### config.mk
export PLATFORM = asap7
export DESIGN_NAME = fp_mul_unit
export DESIGN_NICKNAME = d
export VERILOG_FILES = /design/src/rtl/fp_mul_unit.sv
export SDC_FILE = /design/constraint.sdc
export NUM_CORES = 1
export LEC_CHECK = 0
export ABC_CLOCK_PERIOD_IN_PS = 776
export CELL_PAD_IN_SITES_DETAIL_PLACEMENT = 2
export CELL_PAD_IN_SITES_GLOBAL_PLACEMENT = 2
export CORE_MARGIN = 2
export CORE_UTILIZATION = 40
export CORNER = WC
export DETAILED_ROUTE_END_ITERATION = 10
export DONT_BUFFER_PORTS = 1
export PLACE_DENSITY = 0.88
export SLEW_MARGIN = 30
export SYNTH_ARGS = -nofsm -noshare
export SYNTH_HDL_FRONTEND = slang
export SYNTH_SLANG_ARGS = --single-unit
### constraint.sdc
# times in ps, capacitances in fF
create_clock -name clk_i -period 776 [get_ports clk_i]
set_input_delay 155.2 -clock clk_i [delete_from_list [all_inputs] [get_ports clk_i]]
set_output_delay 155.2 -clock clk_i [all_outputs]
set_load 5 [all_outputs]
### src/rtl/fp_mul_unit.sv
// Iterative single-precision floating-point multiplier.
// Unpacks two IEEE-754 binary32 operands, resolves special values, forms the
// 48-bit significand product with a radix-2 shift-add loop, normalizes it and
// presents an unrounded result plus {guard, round, sticky} to the rounding unit.
// fu_state_o: 1'b0 = FREE (idle), 1'b1 = BUSY.
module fp_mul_unit #(
  parameter int unsigned MANT_W = 24,
  parameter int unsigned BIAS   = 127
) (
  input  logic        clk_i,
  input  logic        rst_i,
  input  logic        clk_en_i,
  input  logic        start_i,
  input  logic [31:0] multiplicand_i,
  input  logic [31:0] multiplier_i,
  output logic [31:0] to_round_unit_o,
  output logic [2:0]  round_bits_o,
  output logic        valid_o,
  output logic        fu_state_o,
  output logic        overflow_o,
  output logic        underflow_o,
  output logic        invalid_op_o
);

  localparam int unsigned ProdW = 2 * MANT_W;
  localparam int unsigned FracW = MANT_W - 1;
  localparam int unsigned CntW  = $clog2(MANT_W);
  localparam logic [CntW-1:0] CntLast = CntW'(MANT_W - 1);
  localparam logic [31:0] CanonNan = 32'h7FC0_0000;

  typedef enum logic [2:0] {
    StIdle,
    StPrepare,
    StMultiply,
    StNormalize,
    StValid
  } state_e;

  state_e state_q, state_d;

  logic [31:0]        opa_q, opa_d, opb_q, opb_d;
  logic               sign_q, sign_d;
  logic signed [9:0]  exp_q, exp_d;
  logic [ProdW-1:0]   acc_q, acc_d;
  logic [MANT_W-1:0]  mplr_q, mplr_d;
  logic [CntW-1:0]    cnt_q, cnt_d;
  logic [31:0]        res_q, res_d;
  logic [2:0]         rb_q, rb_d;
  logic               ovf_q, ovf_d, unf_q, unf_d, inv_q, inv_d;

  // Operand fields (operands are already flushed when latched)
  logic [7:0]       ea, eb;
  logic [FracW-1:0] fa, fb;
  logic [MANT_W-1:0] mant_a, mant_b;
  logic a_nan, b_nan, a_snan, b_snan, a_qnan, b_qnan;
  logic a_inf, b_inf, a_zero, b_zero, special, sign_ab;
  logic [31:0] spec_res;
  logic        spec_inv;

  assign ea      = opa_q[30:23];
  assign eb      = opb_q[30:23];
  assign fa      = opa_q[FracW-1:0];
  assign fb      = opb_q[FracW-1:0];
  assign mant_a  = {|ea, fa};
  assign mant_b  = {|eb, fb};
  assign sign_ab = opa_q[31] ^ opb_q[31];
  assign a_nan   = (&ea) && (|fa);
  assign b_nan   = (&eb) && (|fb);
  assign a_snan  = a_nan && !fa[FracW-1];
  assign b_snan  = b_nan && !fb[FracW-1];
  assign a_qnan  = a_nan && fa[FracW-1];
  assign b_qnan  = b_nan && fb[FracW-1];
  assign a_inf   = (&ea) && !(|fa);
  assign b_inf   = (&eb) && !(|fb);
  assign a_zero  = (ea == 8'd0);
  assign b_zero  = (eb == 8'd0);
  assign special = a_nan | b_nan | a_inf | b_inf | a_zero | b_zero;

  // Special-value result; priority order decides NaN/invalid precedence
  always_comb begin
    spec_res = '0;
    spec_inv = 1'b0;
    if (a_snan || b_snan) begin
      spec_res = CanonNan;
      spec_inv = 1'b1;
    end else if (a_qnan || b_qnan) begin
      spec_res = CanonNan;
    end else if ((a_inf && b_zero) || (b_inf && a_zero)) begin
      spec_res = CanonNan;
      spec_inv = 1'b1;
    end else if (a_inf || b_inf) begin
      spec_res = {sign_ab, 8'hFF, {FracW{1'b0}}};
    end else begin
      spec_res = {sign_ab, 31'd0};
    end
  end

  // One shift-add step: add multiplicand into the upper half, then shift right
  logic [MANT_W:0]   acc_sum;
  logic [ProdW-1:0]  acc_step;

  always_comb begin
    acc_sum  = {1'b0, acc_q[ProdW-1:MANT_W]} + (mplr_q[0] ? {1'b0, mant_a} : '0);
    acc_step = {acc_sum, acc_q[MANT_W-1:1]};
  end

  // Normalization of the finished product and exponent range check
  logic signed [9:0] exp_adj;
  logic [FracW-1:0]  mant_n;
  logic [2:0]        grs_n;

  always_comb begin
    if (acc_q[ProdW-1]) begin
      exp_adj = exp_q + 10'sd1;
      mant_n  = acc_q[ProdW-2 -: FracW];
      grs_n   = {acc_q[MANT_W-1], acc_q[MANT_W-2], |acc_q[MANT_W-3:0]};
    end else begin
      exp_adj = exp_q;
      mant_n  = acc_q[ProdW-3 -: FracW];
      grs_n   = {acc_q[MANT_W-2], acc_q[MANT_W-3], |acc_q[MANT_W-4:0]};
    end
  end

  // State register: reset wins over clock enable
  always_ff @(posedge clk_i) begin
    if (rst_i) begin
      state_q <= StIdle;
    end else if (clk_en_i) begin
      state_q <= state_d;
    end
  end

  // Next-state logic
  always_comb begin
    state_d = state_q;
    unique case (state_q)
      StIdle:      if (start_i) state_d = StPrepare;
      StPrepare:   state_d = special ? StValid : StMultiply;
      StMultiply:  if (cnt_q == CntLast) state_d = StNormalize;
      StNormalize: state_d = StValid;
      StValid:     state_d = StIdle;
      default:     state_d = StIdle;
    endcase
  end

  // FSM-decoded outputs
  always_comb begin
    valid_o    = (state_q == StValid);
    fu_state_o = (state_q != StIdle);
  end

  // Datapath next-state
  always_comb begin
    opa_d  = opa_q;
    opb_d  = opb_q;
    sign_d = sign_q;
    exp_d  = exp_q;
    acc_d  = acc_q;
    mplr_d = mplr_q;
    cnt_d  = cnt_q;
    res_d  = res_q;
    rb_d   = rb_q;
    ovf_d  = ovf_q;
    unf_d  = unf_q;
    inv_d  = inv_q;
    unique case (state_q)
      StIdle: begin
        if (start_i) begin
          // Denormals are flushed to a signed zero at capture
          opa_d = (multiplicand_i[30:23] == 8'd0) ? {multiplicand_i[31], 31'd0} : multiplicand_i;
          opb_d = (multiplier_i[30:23] == 8'd0) ? {multiplier_i[31], 31'd0} : multiplier_i;
          res_d = '0;
          rb_d  = '0;
          ovf_d = 1'b0;
          unf_d = 1'b0;
          inv_d = 1'b0;
        end
      end
      StPrepare: begin
        sign_d = sign_ab;
        exp_d  = $signed({2'b00, ea}) + $signed({2'b00, eb}) - $signed(10'(BIAS));
        acc_d  = '0;
        mplr_d = mant_b;
        cnt_d  = '0;
        if (special) begin
          res_d = spec_res;
          inv_d = spec_inv;
        end
      end
      StMultiply: begin
        acc_d  = acc_step;
        mplr_d = mplr_q >> 1;
        cnt_d  = (cnt_q == CntLast) ? '0 : cnt_q + CntW'(1);
      end
      StNormalize: begin
        if (exp_adj >= 10'sd255) begin
          res_d = {sign_q, 8'hFF, {FracW{1'b0}}};
          ovf_d = 1'b1;
        end else if (exp_adj <= 10'sd0) begin
          res_d = {sign_q, 31'd0};
          unf_d = 1'b1;
        end else begin
          res_d = {sign_q, exp_adj[7:0], mant_n};
          rb_d  = grs_n;
        end
      end
      default: ;
    endcase
  end

  // Datapath registers
  always_ff @(posedge clk_i) begin
    if (rst_i) begin
      opa_q  <= '0;
      opb_q  <= '0;
      sign_q <= 1'b0;
      exp_q  <= '0;
      acc_q  <= '0;
      mplr_q <= '0;
      cnt_q  <= '0;
      res_q  <= '0;
      rb_q   <= '0;
      ovf_q  <= 1'b0;
      unf_q  <= 1'b0;
      inv_q  <= 1'b0;
    end else if (clk_en_i) begin
      opa_q  <= opa_d;
      opb_q  <= opb_d;
      sign_q <= sign_d;
      exp_q  <= exp_d;
      acc_q  <= acc_d;
      mplr_q <= mplr_d;
      cnt_q  <= cnt_d;
      res_q  <= res_d;
      rb_q   <= rb_d;
      ovf_q  <= ovf_d;
      unf_q  <= unf_d;
      inv_q  <= inv_d;
    end
  end

  assign to_round_unit_o = res_q;
  assign round_bits_o    = rb_q;
  assign overflow_o      = ovf_q;
  assign underflow_o     = unf_q;
  assign invalid_op_o    = inv_q;

endmodule

==> results of run 1 <==
worst min-delay path by stage:
stage / startpoint / to / cells past startpoint
2_1_floorplan: round_bits_o[0] / round_bits_o[0] / 1
3_3_place_gp: round_bits_o[0] / round_bits_o[0] / 1
3_5_place_dp: round_bits_o[0] / round_bits_o[0] / 1
4_1_cts: rst_i / cnt_q[4] / 1
5_1_grt: rst_i / acc_q[42] / 1
6_report: rst_i / cnt_q[4] / 1
critical path, stage by stage, from the launching register on:
cell      delay, ps
DFFHQNx3        162
BUFx2           104
OAI21x1          54
AND4x1           75
AND4x1           58
AND3x1           40
OR3x1            50
AND4x1           58
NOR2x1           24
AOI21x1          19
cell usage after synthesis, drive strengths merged, types with 2 or more instances:
cell    instances  share of area [%]
OA31            2               0.26
OR4            15               0.91
INV           138                3.6
AO33            2               0.17
AO21           53                2.8
AO32           63                4.4
OA22            4               0.35
AND3           22                1.1
OA211          66                4.6
OR2            24                1.3
AO221          13                1.1
AND2          114                6.7
OA21           45                2.7
NAND3           6               0.57
NOR2           58                3.0
DFFHQN        193                 34
OAI22          62                5.4
OR5             6               0.42
BUF           180                8.3
AOI211          3               0.31
OAI21          28                1.9
AND5           12               0.84
XOR2           12                1.1
OR3            38                2.0
NOR3            3               0.29
MAJ            15                1.2
AOI21           6               0.42
NAND2          82                4.3
FA              5               0.61
XNOR2          33                3.2
AND4           36                2.2
sequential cells by signal, summed over array words and instances (netlist names), 3 cells and up:
register         count
round_bits_o         3
to_round_unit_o     32
acc_q               48
opa_q               32
exp_q               10
opb_q               32
cnt_q                5
mplr_q              24
state_q              3
area by class of cell:
type	instances	area [µm²]	area share, %
Clock buffer	19	3.88	2.30
Clock inverter	13	3.92	2.33
Inverter	138	6.09	3.62
Tap cell	150	4.37	2.59
Timing Repair Buffer	24	2.57	1.52
Sequential cell	193	56.3	33.4
Multi-Input combinational cell	831	91.4	54.2
where the power goes:
| part | switching [mW] | internal [mW] |
|---|---|---|
| combinational | 0.0450 | 0.0305 |
| clock | 0.105 | 0.0947 |
| sequential | 0.0117 | 0.246 |
| total | 0.161 | 0.372 |
cells in the final DEF, fill, tap and decap left out, drive strengths merged, types with 36 or more instances in the layout:
master,synthesis,layout
AND2,114,114
AO32,63,63
AO21,53,53
OA21,45,45
BUF,180,43
DFFHQN,193,193
OR3,38,38
INV,138,140
AND4,36,36
OAI22,62,62
NAND2,82,82
NOR2,58,58
OA211,66,66
metrics by stage:
stage,total power [mW],cell area (µm²),hold WS (ps)
2_1_floorplan,0.342,168,74.1
5_1_grt,0.548,169,2.01
4_1_cts,0.536,168,7.26
3_3_place_gp,0.342,160,76.6
3_5_place_dp,0.343,160,77.6
6_report,0.535,169,16.6
cells by family after synthesis:
group	count (synthesis)	synth area share [%]
fa+ha+maj	20	1.78
flops	193	33.6
buf+inv	318	11.9
simple gates	416	23.7
xor+xnor	45	4.31
compound gates	350	24.8
routing by layer:
metal | vias to the layer above | routed length, µm
M5 | 0 | 119
M2 | 6604 | 1530
M6 | 0 | 0
M3 | 570 | 2030
M4 | 97 | 355
M1 | 4323 | -
M7 | - | 0
==> metrics.csv, run 1 <==
metric,value,unit
via_count,11600,
clkTransAtPathRegs,29,ps
fin_crit_sh,87.3,%
drc_errors,0,
clockBufferDepth,2,
utilization,40.8,%
end_kind,flip-flop,
synth-seq-cells,193,
cts_hold_buffers,0,
via_per_inst,8.48,
dieArea,599,µm²
die_x,24.5,µm
drtIter0Drc,378,
outcome,completed,
grt_use_total,7.99,%
postCtsSetupBuffers,0,
final_antenna_net_count,0,
crit_path_max_fanout,22,
grt_busiest_layer,M2,
cts_max_level,4,
min_period,677,ps
ios,108,
design.core.area,413,µm²
ys_seq_area_share,33.6,%
initial_core_util,40.6,%
die_y,24.5,µm
regToRegSetupSlack,99,ps
cp.arrival,786,ps
reg2regPathDepth,9,
grt_max_degree,78,
synth_cell_types,40,
r2r-start,mplr_q[0],
setup_violations,0,
p_leak,2270,nW
netlist_instances,1342,
drv_cap,0,
rows,75,
diodes,0,
instances_no_fill,1368,
grt_util_m3,16.7,%
nFillCells,2329,
grt_first_pass_wirelength,6110,µm
dr.pass1.iters,4,
cts_buffers,17,
cts.sinks,193,
ctsResizeCount,0,
grt_overflow,0,
place_inst,1330,
grt_setup_unrepaired,false,
start_kind,flip-flop,
ys_dominant_reg_cell,DFFHQNx1,
async_flop_share,0,%
worst_slack,98.7,ps
p_per_area,3180,nW/µm²
maxSlewViolCount,0,
io_buffers,0,
worstHoldPathType,input pin to flip-flop,
slew_headroom,33.4,%
synth_area,168,µm²
report.final.hold_viol_count,0,
crit_end,acc_q[42],
drive_gt1_share,31.2,%
grt_pass1_vias,11100,
mappedNetlistNets,1415,
worst_clock_skew,10.8,ps
yosysWarningCount,1,
critPathLaunch,mplr_q[0],
reg2reg_to,acc_q[42],
avgSynthCellArea,0.125,µm²
m4_usage,2.66,%
place_hpwl,2900,µm
syn2layout_area_growth,0.565,%
max_freq,1480,MHz
routed_wirelength,4040,µm
insertion_delay,134,ps
globalplace.congestion,0.576,
nets,1278,
post-place-ws,109,ps
wire_per_inst,2.96,µm
vdd_drop_max,1.15,mV
cts-root-buf,BUFx4,
worst_pin_slew,213,ps
cts_tree,built,
crit_type,flip-flop to flip-flop,
cp_data_required_time,884,ps
m2_usage,17.3,%
setup_tns,0,ps
No activity file was read; power rests on OpenSTA's default activity.
==> inputs of run 2 (changes only) <==
ABC_CLOCK_PERIOD_IN_PS = 789   (was 776)
clock period = 789 ps   (was 776 ps; I/O delays follow)
==> run 2 against run 1 <==
Clock skew decreased by 1.1 ps. Clock-buffer cell count fell by 1. Cell count is 0.15% lower. Setup slack got worse by 0.82 ps. First-iteration DRC count fell by 28%. Global-route usage about the same. Sequential share of layout area barely moved. Clock power barely moved. Hold slack better by 6.6 ps. Critical endpoint unchanged. Largest cell class unchanged.
==> metrics.csv, run 2 (synthesized netlist as in run 1, its figures left out) <==
metric,value,unit,change
outcome,completed,,unchanged
setup_tns,0,ps,unchanged
dieArea,599,µm²,unchanged
final_cell_mix,"DFFHQNx1, INVx1, AND2x2",,unchanged
initial_core_util,40.6,%,unchanged
end_kind,flip-flop,,unchanged
reg2regPathDepth,9,,unchanged
grt_pass1_vias,10900,,was 11100
design.core.area,413,µm²,unchanged
rows,75,,unchanged
clockBufferDepth,2,,unchanged
final_common_cell,DFFHQNx1,,unchanged
cp.arrival,810,ps,was 786 ps
die_y,24.5,µm,unchanged
largest_reg_flops,48,,unchanged
clkTransAtPathRegs,31,ps,was 29 ps
io_buffers,0,,unchanged
diodes,0,,unchanged
ios,108,,unchanged
start_kind,flip-flop,,unchanged
p_per_area,3140,nW/µm²,was 3180 nW/µm²
worst_clock_skew,9.69,ps,was 10.8 ps
grt_max_degree,75,,was 78
setup_violations,0,,unchanged
cts.sinks,193,,unchanged
globalplace.congestion,0.577,,was 0.576
min_from,multiplier_i[15],,was rst_i
max_freq,1450,MHz,was 1480 MHz
via_count,11300,,was 11600
slew_headroom,30.6,%,was 33.4%
drive_gt1_share,31.1,%,was 31.2%
drv_cap,0,,unchanged
cts_max_level,4,,unchanged
place_hpwl,2880,µm,was 2900 µm
nets,1276,,was 1278
crit_type,flip-flop to flip-flop,,unchanged
cts_tree,built,,unchanged
p_leak,2270,nW,about the same
report.final.hold_viol_count,0,,unchanged
worstHoldPathType,input pin to flip-flop,,unchanged
reg2reg_to,acc_q[42],,unchanged
drc_errors,0,,unchanged
regToRegSetupSlack,98,ps,was 99 ps
drtIter0Drc,274,,was 378
r2r-start,mplr_q[0],,unchanged
register_area,56.3,µm²,unchanged
top_register,acc_q,,unchanged
cts-root-buf,BUFx4,,unchanged
cts_buffers,17,,unchanged
final_antenna_net_count,0,,unchanged
multi_input_area,91.4,µm²,unchanged
fin_crit_sh,87.6,%,was 87.3%
insertion_delay,137,ps,was 134 ps
grt_overflow,0,,unchanged
grt_first_pass_wirelength,6060,µm,was 6110 µm
hold_path_depth,1,,unchanged
vdd_drop_max,1.27,mV,was 1.15 mV
min_period,691,ps,was 677 ps
place_area,160,µm²,about the same
worst_pin_slew,222,ps,was 213 ps
ctsResizeCount,0,,unchanged
via_per_inst,8.28,,was 8.48
nFillCells,2392,,was 2329
worstHoldEndpoint,opb_q[15],,was cnt_q[4]
final_cell_area,168,µm²,was 169 µm²
grt_setup_unrepaired,false,,unchanged
wire_per_inst,2.91,µm,was 2.96 µm
dr.pass1.iters,4,,unchanged
cp_data_required_time,908,ps,was 884 ps
maxSlewViolCount,0,,unchanged
die_x,24.5,µm,unchanged
crit_path_max_fanout,26,,was 22
routed_wirelength,3980,µm,was 4040 µm
syn2layout_area_growth,0.478,%,was 0.565%
postCtsSetupBuffers,0,,unchanged
grt_use_total,8.00,%,was 7.99%
==> run 2: changes by cell type in the layout (fill, tap and decap cells not counted), sizes merged <==
cell	previous run	this run
BUF	43	40
INV	140	141
==> run 2: where the power goes <==
group	switching, mW	internal, mW	leakage [nW]
logic	0.0436	0.0301	1650
clock network	0.106	0.0943	118
registers	0.0115	0.242	498
==> run 2: layout make-up <==
type                            instances  area share, %
Multi-Input combinational cell        831           54.3
Clock inverter                         14           2.40
Clock buffer                           18           2.26
Inverter                              138           3.62
Sequential cell                       193           33.4
Tap cell                              150           2.60
Timing Repair Buffer                   22           1.41
==> run 2: metrics by stage <==
stage / total power, mW / cells / hold slack, ps / worst slack [ps] / util [%]
2_1_floorplan: 0.336 / 1342 / 74.1 / 158 / -
3_3_place_gp: 0.336 / 1325 / 77.0 / 118 / 38.5
3_5_place_dp: 0.337 / 1327 / 77.8 / 105 / 38.6
4_1_cts: 0.531 / 1359 / 3.43 / 105 / 40.5
5_1_grt: 0.545 / 1366 / 5.11 / 72.3 / 40.7
6_report: 0.530 / 1366 / 23.2 / 97.9 / 40.7
==> run 2: worst max path at each step <==
stage / from / end / slack (ps) / depth (start not counted)
finish: mplr_q[0] / acc_q[42] / 98 / 9
floorplan: opa_q[23] / exp_q[8] / 158 / 13
detailed placement: mplr_q[0] / acc_q[42] / 105 / 9
global route: mplr_q[0] / acc_q[42] / 72 / 9
global placement: mplr_q[0] / acc_q[42] / 118 / 9
CTS: mplr_q[0] / acc_q[42] / 105 / 9
==> run 2: worst max-delay path: stages, from the launching register on <==
cell and delay, ps:
DFFHQNx3 175, BUFx2 108, OAI21x1 54, AND4x1 77, AND4x1 58, AO32x1 38, OR3x1 52, AND4x1 59
NOR2x1 23, AOI21x1 17
==> run 2: layer usage <==
layer  vias to the layer above  track usage (%)  routed length (µm)
M7                           -                0                   0
M6                           0                0                   0
M5                           0             2.10                 131
M4                          97             3.37                 361
M3                         482             16.7                1990
M2                        6409             16.7                1500
M1                        4319                -                   -
==> run 2: what timing repair did <==
action                                  in CTS  in global routing
hold buffers                                 0                  1
endpoints found under the hold margin        0                  5
endpoints found under the setup margin       0                  0
==> inputs of run 3 (changes only) <==
ABC_CLOCK_PERIOD_IN_PS = 820   (was 789)
clock period = 820 ps   (was 789 ps; I/O delays follow)
==> run 3 against run 2 <==
Maximum frequency grew 4.2%. Combinational power shrank 2.9%. Design area shrank 0.48%. Via count grew 2.0%. Flip-flop and latch count is the same. Sequential power shrank 4%. Critical path type unchanged.
==> metrics.csv, run 3 (synthesized netlist as in run 1, its figures left out) <==
metric,value,unit,change
grt_busiest_layer,M3,,was M2
worst_path_most_repeated_cell,AND4x1,,unchanged
via_count,11500,,was 11300
largest_reg_flops,48,,unchanged
outcome,completed,,unchanged
drv_cap,0,,unchanged
routed_wirelength,4020,µm,was 3980 µm
grt_use_total,7.99,%,was 8.00%
via_per_inst,8.43,,was 8.28
cts-root-buf,BUFx4,,unchanged
diodes,0,,unchanged
place_inst,1329,,was 1327
crit_type,flip-flop to flip-flop,,unchanged
place_hpwl,2910,µm,was 2880 µm
utilization,40.6,%,was 40.7%
grt_max_degree,75,,unchanged
initial_core_util,40.6,%,unchanged
io_buffers,0,,unchanged
slowest_stage,DFFHQNx3,,unchanged
vdd_drop_max,1.24,mV,was 1.27 mV
path_cells,"BUFx6f, OAI21x1, AND4x1, AND4x1, AO32x1, OR3x1, AND4x1, NOR2x1, AOI21x1",,"was BUFx2, OAI21x1, AND4x1, AND4x1, AO32x1, OR3x1, AND4x1, NOR2x1, AOI21x1"
drc_errors,0,,unchanged
maxSlewViolCount,0,,unchanged
place_area,160,µm²,about the same
crit_path_max_fanout,32,,was 26
clkTransAtPathRegs,28,ps,was 31 ps
setup_tns,0,ps,unchanged
cp_data_required_time,927,ps,was 908 ps
clockBufferDepth,2,,unchanged
grt_util_m3,16.9,%,was 16.7%
dr.pass1.iters,4,,unchanged
grt_setup_unrepaired,false,,unchanged
worst_clock_skew,12.9,ps,was 9.69 ps
final_common_cell,DFFHQNx1,,unchanged
fin_hold_ws,22.1,ps,was 23.2 ps
ctsResizeCount,0,,unchanged
worstHoldPathType,input pin to flip-flop,,unchanged
min_period,663,ps,was 691 ps
cp.arrival,771,ps,was 810 ps
slowest_delay,166,ps,was 175 ps
cts_hold_buffers,0,,unchanged
end_kind,flip-flop,,unchanged
final_cell_mix,"DFFHQNx1, INVx1, AND2x2",,unchanged
syn2layout_area_growth,0,%,was 0.478%
p_per_area,2960,nW/µm²,was 3140 nW/µm²
m4_usage,3.36,%,was 3.37%
setup_violations,0,,unchanged
max_freq,1510,MHz,was 1450 MHz
total_power,497,µW,was 530 µW
drtIter0Drc,372,,was 274
postCtsSetupBuffers,0,,unchanged
dieArea,599,µm²,unchanged
top_register,acc_q,,unchanged
m2_usage,16.8,%,was 16.7%
final_cell_area,168,µm²,about the same
fin_crit_sh,80.9,%,was 87.6%
p_leak,2270,nW,about the same
ios,108,,unchanged
drive_gt1_share,31.3,%,was 31.1%
wire_per_inst,2.93,µm,was 2.91 µm
cts_max_level,4,,unchanged
globalplace.congestion,0.585,,was 0.577
instances_no_fill,1369,,was 1366
grt_first_pass_wirelength,6090,µm,was 6060 µm
insertion_delay,137,ps,about the same
die_y,24.5,µm,unchanged
cts_tree,built,,unchanged
slew_headroom,33.0,%,was 30.6%
worst_slack,157,ps,was 97.9 ps
start_kind,flip-flop,,unchanged
cts_buffers,17,,unchanged
nets,1279,,was 1276
grt_overflow,0,,unchanged
cts.sinks,193,,unchanged
post-place-ws,175,ps,was 105 ps
rows,75,,unchanged
design.core.area,413,µm²,unchanged
report.final.hold_viol_count,0,,unchanged
final_antenna_net_count,0,,unchanged
grt_pass1_vias,11000,,was 10900
worst_pin_slew,214,ps,was 222 ps
die_x,24.5,µm,unchanged
## run 3: cell count changes in the layout (fill, tap and decap cells not counted), moves of 2 or more
cell        before  now
INVx6            0    2
CKINVDCx8        6    3
BUFx4f           1    4
CKINVDCx10       3    1
## run 3: worst paths after layout
kind              startpoint  slack [ps]         endpoint  cells after the start
max                mplr_q[0]         157        acc_q[42]                      9
min                    rst_i          22        acc_q[47]                      1
max reg2reg        mplr_q[0]         157        acc_q[42]                      9
min reg2reg  round_bits_o[2]          77  round_bits_o[2]                      1
## run 3: metal layers
layer / wire length, µm / vias to the layer above
M1: - / 4325
M2: 1510 / 6579
M3: 2010 / 539
M4: 370 / 91
M5: 124 / 0
M6: 0 / 0
M7: 0 / -
## run 3: cell type report
cell class	count	area [µm²]
fill	2355	246
multi-input combinational	831	91.4
sequential	193	56.3
inverter	138	6.09
tap	150	4.37
clock buffer	19	3.69
clock inverter	13	2.95
timing repair buffer	25	2.78
## run 3: worst max-delay path, delay by kind of cell (launching register included)
kind,cells,cell delay (ps)
buf+inv,1,69
compound gates,3,106
simple gates,5,278
flops,1,166
## run 3: power breakdown
part	internal, mW	total, mW	switching (mW)
Combinational	0.0291	0.0731	0.0424
Clock	0.0836	0.179	0.0952
Sequential	0.233	0.245	0.0110
Total	0.346	0.497	0.149
